--- src/rtl/updown_counter_pkg.sv ---
// Shared types and helpers for the three-key up/down counter.
//   rpt_state_t : auto-repeat FSM states
//   clog2       : ceiling log2, used to size debounce and repeat timers
package updown_counter_pkg;

  typedef enum logic [1:0] {
    IDLE = 2'd0,
    HOLD = 2'd1,
    RPT  = 2'd2
  } rpt_state_t;

  function automatic int unsigned clog2(input longint unsigned value);
    int unsigned     r;
    longint unsigned v;
    r = 0;
    v = 1;
    while (v < value) begin
      v = v << 1;
      r++;
    end
    return r;
  endfunction

endpackage

--- src/rtl/key_debounce.sv ---
// Synchronise and debounce one raw push-button.
//   clk_i, rstn_i : clock, async active-low reset
//   key_i         : raw asynchronous key, active-high
//   debkey_o      : debounced level
//   press_o       : one-cycle pulse, registered with the rising debounced level
// The level flips only after DELAY consecutive cycles of the synchronised key
// disagreeing with it; any agreeing cycle restarts the count.
module key_debounce
  import updown_counter_pkg::*;
#(
  parameter int unsigned DELAY = 1000000
) (
  input  logic clk_i,
  input  logic rstn_i,
  input  logic key_i,
  output logic debkey_o,
  output logic press_o
);

  localparam int unsigned CW = (clog2(DELAY) < 1) ? 1 : clog2(DELAY);

  logic          sync1_q, sync2_q;
  logic          deb_q, deb_d;
  logic          press_q, press_d;
  logic [CW-1:0] cnt_q, cnt_d;

  always_comb begin
    cnt_d   = '0;
    deb_d   = deb_q;
    press_d = 1'b0;
    if (sync2_q != deb_q) begin
      if (cnt_q == CW'(DELAY - 1)) begin
        deb_d   = ~deb_q;
        press_d = ~deb_q;
      end else begin
        cnt_d = cnt_q + 1'b1;
      end
    end
  end

  always_ff @(posedge clk_i or negedge rstn_i) begin
    if (!rstn_i) begin
      sync1_q <= 1'b0;
      sync2_q <= 1'b0;
      deb_q   <= 1'b0;
      press_q <= 1'b0;
      cnt_q   <= '0;
    end else begin
      sync1_q <= key_i;
      sync2_q <= sync1_q;
      deb_q   <= deb_d;
      press_q <= press_d;
      cnt_q   <= cnt_d;
    end
  end

  assign debkey_o = deb_q;
  assign press_o  = press_q;

endmodule

--- src/rtl/updown_key_counter.sv ---
// Three-key debounced up/down counter with hold-to-auto-repeat.
//   clk_i, rstn_i                   : clock, async active-low reset
//   up_key_i, down_key_i, clr_key_i : raw push-buttons, active-high
//   sat_mode_i                      : 1 = saturate at 0/MAX_VALUE, 0 = wrap
//   count_o                         : registered count, 0..MAX_VALUE
//   wrap_o                          : one-cycle pulse on a wrap in either direction
//   at_max_o, at_min_o              : registered limit flags
//
// Repeat FSM (one each for up and down)
//   state | meaning
//   IDLE  | key not held; a press pulse steps once and enters HOLD
//   HOLD  | held; steps again after REPEAT_DELAY cycles, then RPT
//   RPT   | held; steps every REPEAT_PERIOD cycles
module updown_key_counter
  import updown_counter_pkg::*;
#(
  parameter int unsigned COUNT_WIDTH   = 8,
  parameter int unsigned MAX_VALUE     = 255,
  parameter int unsigned DEB_DELAY     = 1000000,
  parameter bit          REPEAT_EN     = 1'b1,
  parameter int unsigned REPEAT_DELAY  = 50000000,
  parameter int unsigned REPEAT_PERIOD = 10000000
) (
  input  logic                   clk_i,
  input  logic                   rstn_i,
  input  logic                   up_key_i,
  input  logic                   down_key_i,
  input  logic                   clr_key_i,
  input  logic                   sat_mode_i,
  output logic [COUNT_WIDTH-1:0] count_o,
  output logic                   wrap_o,
  output logic                   at_max_o,
  output logic                   at_min_o
);

  localparam int unsigned TMR_MAX = (REPEAT_DELAY > REPEAT_PERIOD) ? REPEAT_DELAY : REPEAT_PERIOD;
  localparam int unsigned TW      = (clog2(TMR_MAX) < 1) ? 1 : clog2(TMR_MAX);
  localparam logic [COUNT_WIDTH-1:0] MAXV = COUNT_WIDTH'(MAX_VALUE);

  // index 0 = up, 1 = down
  logic [1:0] deb_lvl;
  logic [1:0] press;
  logic [1:0] step;
  logic       clr_press;
  logic       clr_lvl_unused;

  key_debounce #(.DELAY(DEB_DELAY)) u_deb_up (
    .clk_i    (clk_i),
    .rstn_i   (rstn_i),
    .key_i    (up_key_i),
    .debkey_o (deb_lvl[0]),
    .press_o  (press[0])
  );

  key_debounce #(.DELAY(DEB_DELAY)) u_deb_down (
    .clk_i    (clk_i),
    .rstn_i   (rstn_i),
    .key_i    (down_key_i),
    .debkey_o (deb_lvl[1]),
    .press_o  (press[1])
  );

  key_debounce #(.DELAY(DEB_DELAY)) u_deb_clr (
    .clk_i    (clk_i),
    .rstn_i   (rstn_i),
    .key_i    (clr_key_i),
    .debkey_o (clr_lvl_unused),
    .press_o  (clr_press)
  );

  for (genvar g = 0; g < 2; g++) begin : g_rpt
    rpt_state_t    state_q, state_d;
    logic [TW-1:0] tmr_q, tmr_d;
    logic          step_d;

    always_ff @(posedge clk_i or negedge rstn_i) begin
      if (!rstn_i) begin
        state_q <= IDLE;
        tmr_q   <= '0;
      end else begin
        state_q <= state_d;
        tmr_q   <= tmr_d;
      end
    end

    // Release wins over a timer expiry in the same cycle: no step on the way out.
    always_comb begin
      state_d = state_q;
      tmr_d   = tmr_q + 1'b1;
      step_d  = 1'b0;
      if (!REPEAT_EN) begin
        state_d = IDLE;
        tmr_d   = '0;
        step_d  = press[g];
      end else begin
        case (state_q)
          IDLE: begin
            tmr_d = '0;
            if (press[g]) begin
              state_d = HOLD;
              step_d  = 1'b1;
            end
          end
          HOLD: begin
            if (!deb_lvl[g]) begin
              state_d = IDLE;
              tmr_d   = '0;
            end else if (tmr_q == TW'(REPEAT_DELAY - 1)) begin
              state_d = RPT;
              tmr_d   = '0;
              step_d  = 1'b1;
            end
          end
          RPT: begin
            if (!deb_lvl[g]) begin
              state_d = IDLE;
              tmr_d   = '0;
            end else if (tmr_q == TW'(REPEAT_PERIOD - 1)) begin
              tmr_d  = '0;
              step_d = 1'b1;
            end
          end
          default: begin
            state_d = IDLE;
            tmr_d   = '0;
          end
        endcase
      end
    end

    assign step[g] = step_d;
  end

  logic [COUNT_WIDTH-1:0] count_q, count_d;
  logic                   wrap_q, wrap_d;
  logic                   at_max_q, at_min_q;

  // Limits are compared before the +/-1 so unused codes above MAX_VALUE are never produced.
  always_comb begin
    count_d = count_q;
    wrap_d  = 1'b0;
    if (clr_press) begin
      count_d = '0;
    end else if (step[0] ^ step[1]) begin
      if (step[0]) begin
        if (count_q < MAXV) begin
          count_d = count_q + 1'b1;
        end else if (!sat_mode_i) begin
          count_d = '0;
          wrap_d  = 1'b1;
        end
      end else begin
        if (count_q != '0) begin
          count_d = count_q - 1'b1;
        end else if (!sat_mode_i) begin
          count_d = MAXV;
          wrap_d  = 1'b1;
        end
      end
    end
  end

  always_ff @(posedge clk_i or negedge rstn_i) begin
    if (!rstn_i) begin
      count_q  <= '0;
      wrap_q   <= 1'b0;
      at_max_q <= 1'b0;
      at_min_q <= 1'b1;
    end else begin
      count_q  <= count_d;
      wrap_q   <= wrap_d;
      at_max_q <= (count_d == MAXV);
      at_min_q <= (count_d == '0);
    end
  end

  assign count_o  = count_q;
  assign wrap_o   = wrap_q;
  assign at_max_o = at_max_q;
  assign at_min_o = at_min_q;

endmodule

--- config.mk ---
export PLATFORM = ihp-sg13g2
export DESIGN_NAME = updown_key_counter
export DESIGN_NICKNAME = d
export VERILOG_FILES = /design/src/rtl/updown_counter_pkg.sv /design/src/rtl/key_debounce.sv /design/src/rtl/updown_key_counter.sv
export SDC_FILE = /design/constraint.sdc
export NUM_CORES = 1
export LEC_CHECK = 0
export BUFFER_PORTS_ARGS = -buffer_cell sg13g2_buf_2
export CAP_MARGIN = 30
export CORE_MARGIN = 24
export CORE_UTILIZATION = 26
export CTS_CLUSTER_DIAMETER = 30
export CTS_CLUSTER_SIZE = 6
export DETAILED_ROUTE_END_ITERATION = 6
export HOLD_SLACK_MARGIN = 0.1
export SYNTH_ARGS = -nofsm -noshare
export SYNTH_HDL_FRONTEND = slang
export SYNTH_SLANG_ARGS = --single-unit
export TNS_END_PERCENT = 10
--- constraint.sdc ---
create_clock -name clk_i -period 2.7 [get_ports clk_i]
set_input_delay 0.27 -clock clk_i [delete_from_list [all_inputs] [get_ports clk_i]]
set_output_delay 0.27 -clock clk_i [all_outputs]
set_load 0.03 [all_outputs]
## Word-level counts from Yosys, hierarchy flattened

Cells that the tools add are included.

| storage, ports and cells | value |
|---|---|
| flip-flop bits (word level) | 139 |
| input port bits | 6 |
| output and inout bits | 11 |
| logic and storage cells | 122 |

| operators by class | value |
|---|---|
| add/sub/neg operators | 7 |
| order comparisons | 1 |
| equal/unequal tests | 21 |
| mux-type cells | 57 |
| bitwise logic cells | 4 |
| reduce and logical (&&, ||, !) cells | 9 |

Operator list:

| kind | count |
|---|---|
| $mux W26 | 8 |
| $mux W20 | 6 |
| $pmux W26 S2 | 2 |
| $add A20 B1 Y20 const B | 3 |
| $eq A20 B20 Y1 const B | 3 |
| $mux W8 | 7 |
| $add A26 B1 Y26 const B | 2 |
| $eq A26 B24 Y1 const B | 2 |
| $eq A26 B26 Y1 const B | 2 |
| $mux W1 | 22 |
| $mux W2 | 8 |
| $pmux W2 S3 | 2 |
| $add A8 B1 Y8 const B | 1 |
| $eq A8 B8 Y1 const B | 1 |
| $logic_not A8 Y1 | 1 |
| $lt A8 B8 Y1 const B | 1 |
| $reduce_bool A8 Y1 | 1 |
| $sub A8 B1 Y8 const B | 1 |
| $ne A3 B3 Y1 const B | 2 |
| $pmux W1 S3 | 2 |
| $reduce_and A2 Y1 | 3 |
| $reduce_and A3 Y1 | 2 |
| $eq A2 B1 Y1 const B | 2 |
| $eq A2 B2 Y1 const B | 2 |
| 6 further kinds | 13 |

## Longest topological paths before layout

Gate-level depths: netlist of the first run.

| logic depth | value |
|---|---|
| depth after elaboration | 8 |
| mapped depth | 13 |
| gate-level depth less buffers | 9 |

## Modules after synthesis

From an unflattened synthesis of the first run, not the netlist that was laid out.

| second synthesis, totals | value |
|---|---|
| cells, all modules | 778 |
| area, all modules | 13,288.5 sq um |

Modules (own cells, without submodules):

| module | times used | cells an instance | area an instance (sq um) | seq. area each (sq um) |
|---|---|---|---|---|
| updown_key_counter | 1 | 439 | 7,023.4 | 3,282.2 |
| key_debounce | 3 | 113 | 2,088.4 | 1,175.7 |

## Least setup slack after synthesis of the first run

OpenSTA, ideal clock, no wires.

| timing path | value |
|---|---|
| kind | register to register |
| start point | register g_rpt[0].tmr_q[0] |
| end point | register at_min_q, in the netlist at_min_o |
| library setup time | 0.124 ns |
| data arrival time | 1.821 ns |
| required time | 2.576 ns |
| slack | 0.755 ns |
| cell stages (with the launch flop) | 14 |
| path buffers | 4 |
| period minus slack after synthesis | 1.945 ns |
| cells stage by stage | dfrbpq_1 -> and4_1 -> buf_8 -> and4_1 -> buf_2 -> nand4_1 -> o21ai_1 -> buf_8 -> buf_16 -> a21o_2 -> nand4_1 -> a221oi_1 -> a21oi_1 -> or4_1 |

| between the ends | value |
|---|---|
| longest elaborated chain between the ends | 8 |
| elaborated cells on any way between the ends | 12 |
| those cells by class | eq/ne (2); mux (8); bitwise (1); reduce/logical (1) |

Ends and longest elaborated chain:

| what | line | text |
|---|---|---|
| start: declaration | updown_key_counter.sv:73 | `logic [TW-1:0] tmr_q, tmr_d;` |
| start signal: assignment | updown_key_counter.sv:82 | `tmr_q <= tmr_d;` |
| $eq A26 B24 Y1 / $eq A26 B26 Y1 (equally long branches) | updown_key_counter.sv:118, updown_key_counter.sv:108 |  |
| $mux W1, on equally long branches | updown_key_counter.sv:118, updown_key_counter.sv:108 |  |
| $mux W1, on equally long branches | updown_key_counter.sv:115, updown_key_counter.sv:105 |  |
| $pmux W1 S3 (*) | updown_key_counter.sv:96 | `case (state_q)` |
| $mux W8 / $xor A1 B1 Y1 (equally long branches) | updown_key_counter.sv:145, updown_key_counter.sv:144 |  |
| $mux W8 (*) | updown_key_counter.sv:144 | `end else if (step[0] ^ step[1]) begin` |
| $mux W8 (*) | updown_key_counter.sv:142 | `if (clr_press) begin` |
| $logic_not A8 Y1 (*) | updown_key_counter.sv:173 | `at_min_q <= (count_d == '0);` |
| end signal: assignment | updown_key_counter.sv:173 |  |
| end: declaration | updown_key_counter.sv:136 | `logic at_max_q, at_min_q;` |

Every way passes the cells marked *; elsewhere a longest branch is shown, timed or not.
A chain may end at the register's enable or synchronous reset.

## Worst setup path in the final report of the first run

Same ends and word-level chain as after synthesis.

==> summary.md, run 1 <==
| Metric | Value |
|---|---|
| Status | finished with violations |
| Violated checks | max-fanout violations |
| Final core occ | 30.2% |
| Clk pwr share | 46.6% |
| DP Cell Count | roughly 750 |
| Io pins | 17 |
| Hold Slack | 0.169 ns |
| Vias in the first global route | 5,258 |
| Largest net degree at the start of global routing | 17 |
| Share of the synthesized area in the top cell type | 53.4% |
| P_leak | 2150 nW |
| Root Driver | buf_8 |
| PD cells | 372 mW/mm^2 |
| Crit Reg-Reg Startpoint | g_rpt[0].tmr_q[0]$_DFF_PN0_ |
| DR WL Metal3 | between 7000 and 8000 um |
| Routability Congestion | around 0.46 |
| Post-placement cell area | 0.0128 mm^2 |
| Worst setup path class | reg -> reg |
| TritonCTS buffer count | 49 |
| Core Rows | 57 |
| Starting Density | 26.7% |
| Ys flop type | dfrbpq_1 |
| Most frequent cells in the layout | 139 x dfrbpq_1, 130 x nor2_1, 60 x xnor2_1 |
| Max-fanout violation count | 1 |
| Vias per inst | 6.11 |
| Internal Dissipation | 4.58 mW |
| Non-Filler Instances | 809 |
| Max Fclk | 423 MHz |
| WP data required | a little under 3 ns |
| Register area share after synthesis | 53.4% |
| Setup ws final | 0.333 ns |
| Total grt overflow | 0 |
| Synth unique cells | 33 |
| Cell Area, Synth | about 0.013 mm^2 |
| YS warnings | 1 |
| Detailed-route DRC error count | 0 |
| Slew margin rel. | 85.4% |
| Number of port buffers | 16 |
| Leading cell type in the layout, fill and taps excluded | dfrbpq_1 |
| Metal2 wire length | 10,500 um |
| # Max-Cap Violations | 0 |
| Mapped Cells | 730 |
| Drt first-iter violations | 231 |
| CP bufs+invs | 1 |
| CTS tree | done |
| Die W | around 270 um |
| Worst Skew | between 0.009 and 0.01 ns |
| Initial DRT Pass Iterations | 4 |
| Sw Share | 14.5% |
| Combinational power share | 1.1% |
| Crit-path slowest cell | o21ai_1 |
| Placeable core area | 0.0477 mm^2 |
| CP delay by family, top | simple AND/OR/NAND/NOR gates |
| Worst reg-to-reg path cell count | 10 |
| Critical Path Max Stage Delay | 0.36 ns |
| Critical Path AT | 2.61 ns |
| Worst hold path class | in -> async |
| Period utilization | 87.7% |
| Flop-to-flop setup slack | 0.33 ns |
| H-tree depth | 5 |
| Mapped Nets | 736 |
| Total Routing Usage GR | 3.53% |
| Metal4 WL | about 190 um |
| Via count | 4,944 |
| CP endpoint kind | flop |
| Flops & latches, synth | 139 |
| Final setup fails | 0 |
| Reg2Reg Capture Point | at_min_o$_DFF_PN1_ |
| Area grow syn2layout | 13.1% |
| HPWL after detailed placement | 13,300 um |
| Die ar. | 0.0726 mm^2 |
| Worst-Skew Late Latency | roughly 0.37 ns |
| Final hold violation count | 0 |
| Die H | 269 um |
| Tap Count | 0 |
| Post-cts repair resize count | 0 |
| Syn Area/Cell | 17.5 um^2 |
| Setup TNS | 0 ns |
| Average wire per standard cell | between 20 and 25 um |
| Post-route ant nets | 0 |
| Type of origin of the critical path | flop |
| Area leader, netlist | dfrbpq_1 |
| RSZ-0062 raised after global routing | false |
| Register share of total power | a little over half |
| Placement Setup Slack | approximately 0.37 ns |
| CP Max Fanout | 8 |
| WL final | ~19,000 um |
| Fin nets | 806 |
| Switch Pwr | 778 uW |
| Cells along the critical path | and4_1, and4_1, nand4_1, o21ai_1, buf_2, a21o_1, nand4_1, nor4_1, a21oi_1, or4_1 |
| Worst slew pin tran | 0.365 ns |
| Total power | 5.36 mW |
| Peak supply drop | 6.27 mV |
| Clk sinks | 139 |
| Synth top area cells | dfrbpq_1 53%, nor2_1 7.4%, xnor2_1 6.8%, xor2_1 5.5%, nand2_1 3.2% |
| Final min period | 2.37 ns |
| First-pass GRT wire length | 31,200 um |
| Reg clk slew, reported paths | 0.02 ns |
| Bufs on Longest Clock Path | 3 |
| Max-slew violations | 0 |
| Uppermost layer routed | Metal5 |
| Initial antenna violation count | 0 |
| Final Cell Area | 0.0144 mm^2 |
| N_diodes | 0 |
| Share of cells above drive strength 1 | 8.78% |
[layer usage]
layer | GRT usage (%) | vias to the layer above
Metal5 | 0 | -
Metal2 | 8.83 | 2204
Metal3 | 5.61 | 41
Metal1 | - | 2695
Metal4 | 0 | 4
[worst max path at each step]
stage / from / to / slack [ns] / depth (start not counted)
final: g_rpt[0].tmr_q[0]$_DFF_PN0_ / at_min_o$_DFF_PN1_ / 0.33 / 10
after global routing: g_rpt[0].tmr_q[0]$_DFF_PN0_ / at_min_o$_DFF_PN1_ / 0.14 / 10
after CTS: g_rpt[0].tmr_q[0]$_DFF_PN0_ / at_min_o$_DFF_PN1_ / 0.34 / 10
after detailed placement: g_rpt[0].tmr_q[0]$_DFF_PN0_ / at_min_o$_DFF_PN1_ / 0.37 / 10
after global placement: g_rpt[0].tmr_q[0]$_DFF_PN0_ / at_min_o$_DFF_PN1_ / 0.37 / 10
after floorplan: g_rpt[0].tmr_q[0]$_DFF_PN0_ / at_min_o$_DFF_PN1_ / 0.75 / 13
[worst reg2reg max path: cells and delay by family (launching register included)]
kind	cells	stage delay (ns)
and+or+nand+nor	6	1.21
buffers and inverters	1	0.21
DFF	1	0.23
AOI/OAI and AO/OA	3	0.58
[kinds of logic after synthesis]
logic type / after synthesis / share of synthesized area (%)
AO/OA/AOI/OAI: 54 / 4.17
XOR/XNOR: 108 / 12.3
buffers and inverters: 63 / 4.03
flip-flops: 139 / 53.4
multiplexers: 4 / 0.569
AND/OR/NAND/NOR: 362 / 25.5
[power groups by stage]
stage / registers, mW / logic (mW) / clock network, mW
CTS: 2.80 / 0.0616 / 2.53
global route: 2.80 / 0.0674 / 2.64
finish: 2.80 / 0.0593 / 2.50
floorplan: 2.82 / 0.0174 / 0
global placement: 2.82 / 0.0567 / 0
detailed placement: 2.82 / 0.0574 / 0
[Yosys cell counts, drive strengths merged, types with 4 or more instances]
master and count:
a21o 6, nor3 12, nand2 56, nor2 130, nand4 13, nor2b 13, and2 23, dfrbpq 139
or3 4, xnor2 60, xor2 48, inv 26, buf 37, and4 20, or2 8, a22oi 4
nand3b 4, a21oi 24, nand2b 9, nor4 20, o21ai 18, mux2 4, and3 16, or4 4
nand3 30
[layout make-up]
cell class	count	area, um^2
clock buffer	49	1500
clock inverter	11	59.9
fill	3126	33300
inverter	26	142
multi-input combinational	528	5430
sequential	139	6810
timing repair buffer	56	474
[registers in the layout (all words and copies together) (netlist names), 4 cells and up]
name              flops
u_deb_up.cnt_q       20
count_o               8
u_deb_down.cnt_q     20
u_deb_clr.cnt_q      20
g_rpt.tmr_q          52
g_rpt.state_q         4
[repair_timing]
action | in CTS | in global routing
hold buffers | 4 | 0
endpoints found under the hold margin | 4 | 0
setup buffers | 0 | 0
endpoints found under the setup margin | 0 | 0
No activity file was read; power rests on OpenSTA's default activity.
==> run 2: changes to the inputs <==
CELL_PAD_IN_SITES_DETAIL_PLACEMENT = 2   (was not set)
CELL_PAD_IN_SITES_GLOBAL_PLACEMENT = 2   (was not set)
PLACE_DENSITY_LB_ADDON = 0.1   (was not set)
==> run 2 against run 1 <==
- the flow still finishes with violations (max-fanout violations)
- flip-flop and latch count did not move
- largest power group unchanged
- maximum frequency rose by 0.86%
- cell count rose by 0.37%
- clock skew rose by 0.0045 ns
- sequential share of layout area fell by 0.065 points
- non-clock buffer count rose by 3
- critical endpoint unchanged
- combinational power rose by 5.1%
- total power rose by 0.84%
==> summary.md, run 2 (synthesis gave the netlist of run 1 again) <==
| Metric | Value |
|---|---|
| Status | finished with violations (unchanged) |
| Violated checks | max-fanout violations (unchanged) |
| Share of cells above drive strength 1 | 8.62% (was 8.78%) |
| Placeable core area | 0.0477 mm^2 (unchanged) |
| N_diodes | 0 (unchanged) |
| Die H | 269 um (unchanged) |
| Via count | 5,056 (was 4,944) |
| TritonCTS buffer count | 49 (unchanged) |
| Max-slew violations | 0 (unchanged) |
| Final hold violation count | 0 (unchanged) |
| Slew margin rel. | 83.4% (was 85.4%) |
| Drt first-iter violations | 182 (was 231) |
| CP endpoint kind | flop (unchanged) |
| Max Fclk | 426 MHz (was 423 MHz) |
| Largest net degree at the start of global routing | 17 (unchanged) |
| PD cells | 374 mW/mm^2 (was 372 mW/mm^2) |
| # Max-Cap Violations | 0 (unchanged) |
| Area grow syn2layout | 13.2% (was 13.1%) |
| Post-CTS setup buffers | 0 (unchanged) |
| Worst Skew | 0.0143 ns (was 0.00980 ns) |
| Max-fanout violation count | 1 (unchanged) |
| Die ar. | 0.0726 mm^2 (unchanged) |
| Tap Count | 0 (unchanged) |
| P_leak | 2130 nW (was 2150 nW) |
| Peak supply drop | 2.99 mV (was 6.27 mV) |
| Total power | 5.40 mW (was 5.36 mW) |
| HPWL after detailed placement | 17,000 um (was 13,300 um) |
| Initial DRT Pass Iterations | 4 (unchanged) |
| Clk sinks | 139 (unchanged) |
| Worst setup path class | reg -> reg (unchanged) |
| WL final | 22,900 um (was 18,600 um) |
| Root Driver | buf_8 (unchanged) |
| Starting Density | 26.7% (unchanged) |
| Bufs on Longest Clock Path | 3 (unchanged) |
| Io pins | 17 (unchanged) |
| Routability Congestion | 0.467 (was 0.461) |
| Worst slew pin tran | 0.417 ns (was 0.365 ns) |
| Worst-Skew Late Latency | 0.37 ns (about the same) |
| Leading cell type in the layout, fill and taps excluded | dfrbpq_1 (unchanged) |
| Detailed-route DRC error count | 0 (unchanged) |
| Storage cell area | 0.00681 mm^2 (unchanged) |
| Post-route ant nets | 0 (unchanged) |
| Final setup fails | 0 (unchanged) |
| Initial antenna violation count | 0 (unchanged) |
| Final Cell Area | 0.0144 mm^2 (about the same) |
| Most frequent cells in the layout | 139 x dfrbpq_1, 130 x nor2_1, 60 x xnor2_1 (unchanged) |
| Die W | 269 um (unchanged) |
| Number of port buffers | 16 (unchanged) |
| Metal2 wire length | 12,700 um (was 10,500 um) |
| Total Routing Usage GR | 4.35% (was 3.53%) |
| Fill cells | 3,269 (was 3,126) |
| Biggest register | g_rpt.tmr_q (unchanged) |
| Final min period | 2.35 ns (was 2.37 ns) |
| Type of origin of the critical path | flop (unchanged) |
| Reg clk slew, reported paths | 0.03 ns (was 0.02 ns) |
| Post-placement cell area | 0.0128 mm^2 (about the same) |
| Critical Path AT | 2.60 ns (was 2.61 ns) |
| Vias in the first global route | 5,762 (was 5,258) |
| RSZ-0062 raised after global routing | false (unchanged) |
| Total grt overflow | 0 (unchanged) |
| Core Rows | 57 (unchanged) |
| Setup TNS | 0 ns (unchanged) |
| CTS tree | done (unchanged) |
| CP Max Fanout | 8 (unchanged) |
| Period utilization | 86.9% (was 87.7%) |
| H-tree depth | 5 (unchanged) |
| Vias per inst | 6.23 (was 6.11) |
| Hold Slack | 0.152 ns (was 0.169 ns) |
| First-pass GRT wire length | 37,800 um (was 31,200 um) |
| Metal4 WL | 30 um (was 191 um) |
| Fin nets | 809 (was 806) |
| Worst hold path class | in -> async (unchanged) |
| Max FFs per register | 52 (unchanged) |
| DR WL Metal3 | 10,200 um (was 7960 um) |
| Area of the multi-input gates | 0.00543 mm^2 (unchanged) |
| WP data required | 2.95 ns (was 2.94 ns) |
| Average wire per standard cell | 28.2 um (was 23.0 um) |
run 2: cell type report:
type,instances,share of cell area [%]
sequential,139,47.2
multi-input combinational,528,37.6
clock buffer,49,10.4
timing repair buffer,59,3.42
inverter,26,0.980
clock inverter,11,0.415
run 2: per-stage QoR:
stage | utilization [%] | std cells | worst slack, ns
floorplan | - | 730 | 0.755
global placement | 26.9 | 748 | 0.426
detailed placement | 26.9 | 748 | 0.364
CTS | 30.3 | 812 | 0.353
global route | 30.3 | 812 | 0.0986
finish | 30.3 | 812 | 0.354
run 2: final timing paths:
check | startpoint | endpoint | slack (ns) | cells past startpoint
max in group asynchronous | rstn_i | g_rpt[1].tmr_q[22]$_DFF_PN0_ | 1.78 | 4
worst min-delay path | rstn_i | u_deb_up.cnt_q[17]$_DFF_PN0_ | 0.15 | 1
worst min register to register | u_deb_up.sync1_q$_DFF_PN0_ | u_deb_up.sync2_q$_DFF_PN0_ | 0.19 | 0
worst max register to register | g_rpt[0].tmr_q[0]$_DFF_PN0_ | at_min_o$_DFF_PN1_ | 0.35 | 10
min in group clk_i | u_deb_up.sync1_q$_DFF_PN0_ | u_deb_up.sync2_q$_DFF_PN0_ | 0.19 | 0
worst max-delay path | g_rpt[0].tmr_q[0]$_DFF_PN0_ | at_min_o$_DFF_PN1_ | 0.35 | 10
run 2: power breakdown:
part	internal [mW]	total [mW]	switching, mW
Sequential	2.79	2.80	0.00912
Clock	1.77	2.54	0.768
Combinational	0.0184	0.0623	0.0438
run 2: layer usage:
metal / up-vias / GRT usage [%] / part of all wire, %
Metal1: 2697 / - / -
Metal2: 2347 / 10.6 / 55
Metal3: 12 / 7.13 / 44
Metal4: 0 / 0 / 0.13
Metal5: - / 0 / 0
run 2: repair_timing:
action / in CTS / in global routing
hold endpoints to repair: 4 / 0
hold buffers: 4 / 0
gates resized for setup: 0 / 0
setup endpoints to repair: 0 / 0
run 2: worst max-delay path, stage by stage, from the launching register on:
cell and delay [ns]:
dfrbpq_1 0.23, and4_1 0.25, and4_1 0.25, nand4_1 0.18, o21ai_1 0.35, buf_1 0.22
or4_1 0.13, nand4_1 0.14, nor4_1 0.18, a21oi_1 0.10, or4_1 0.21
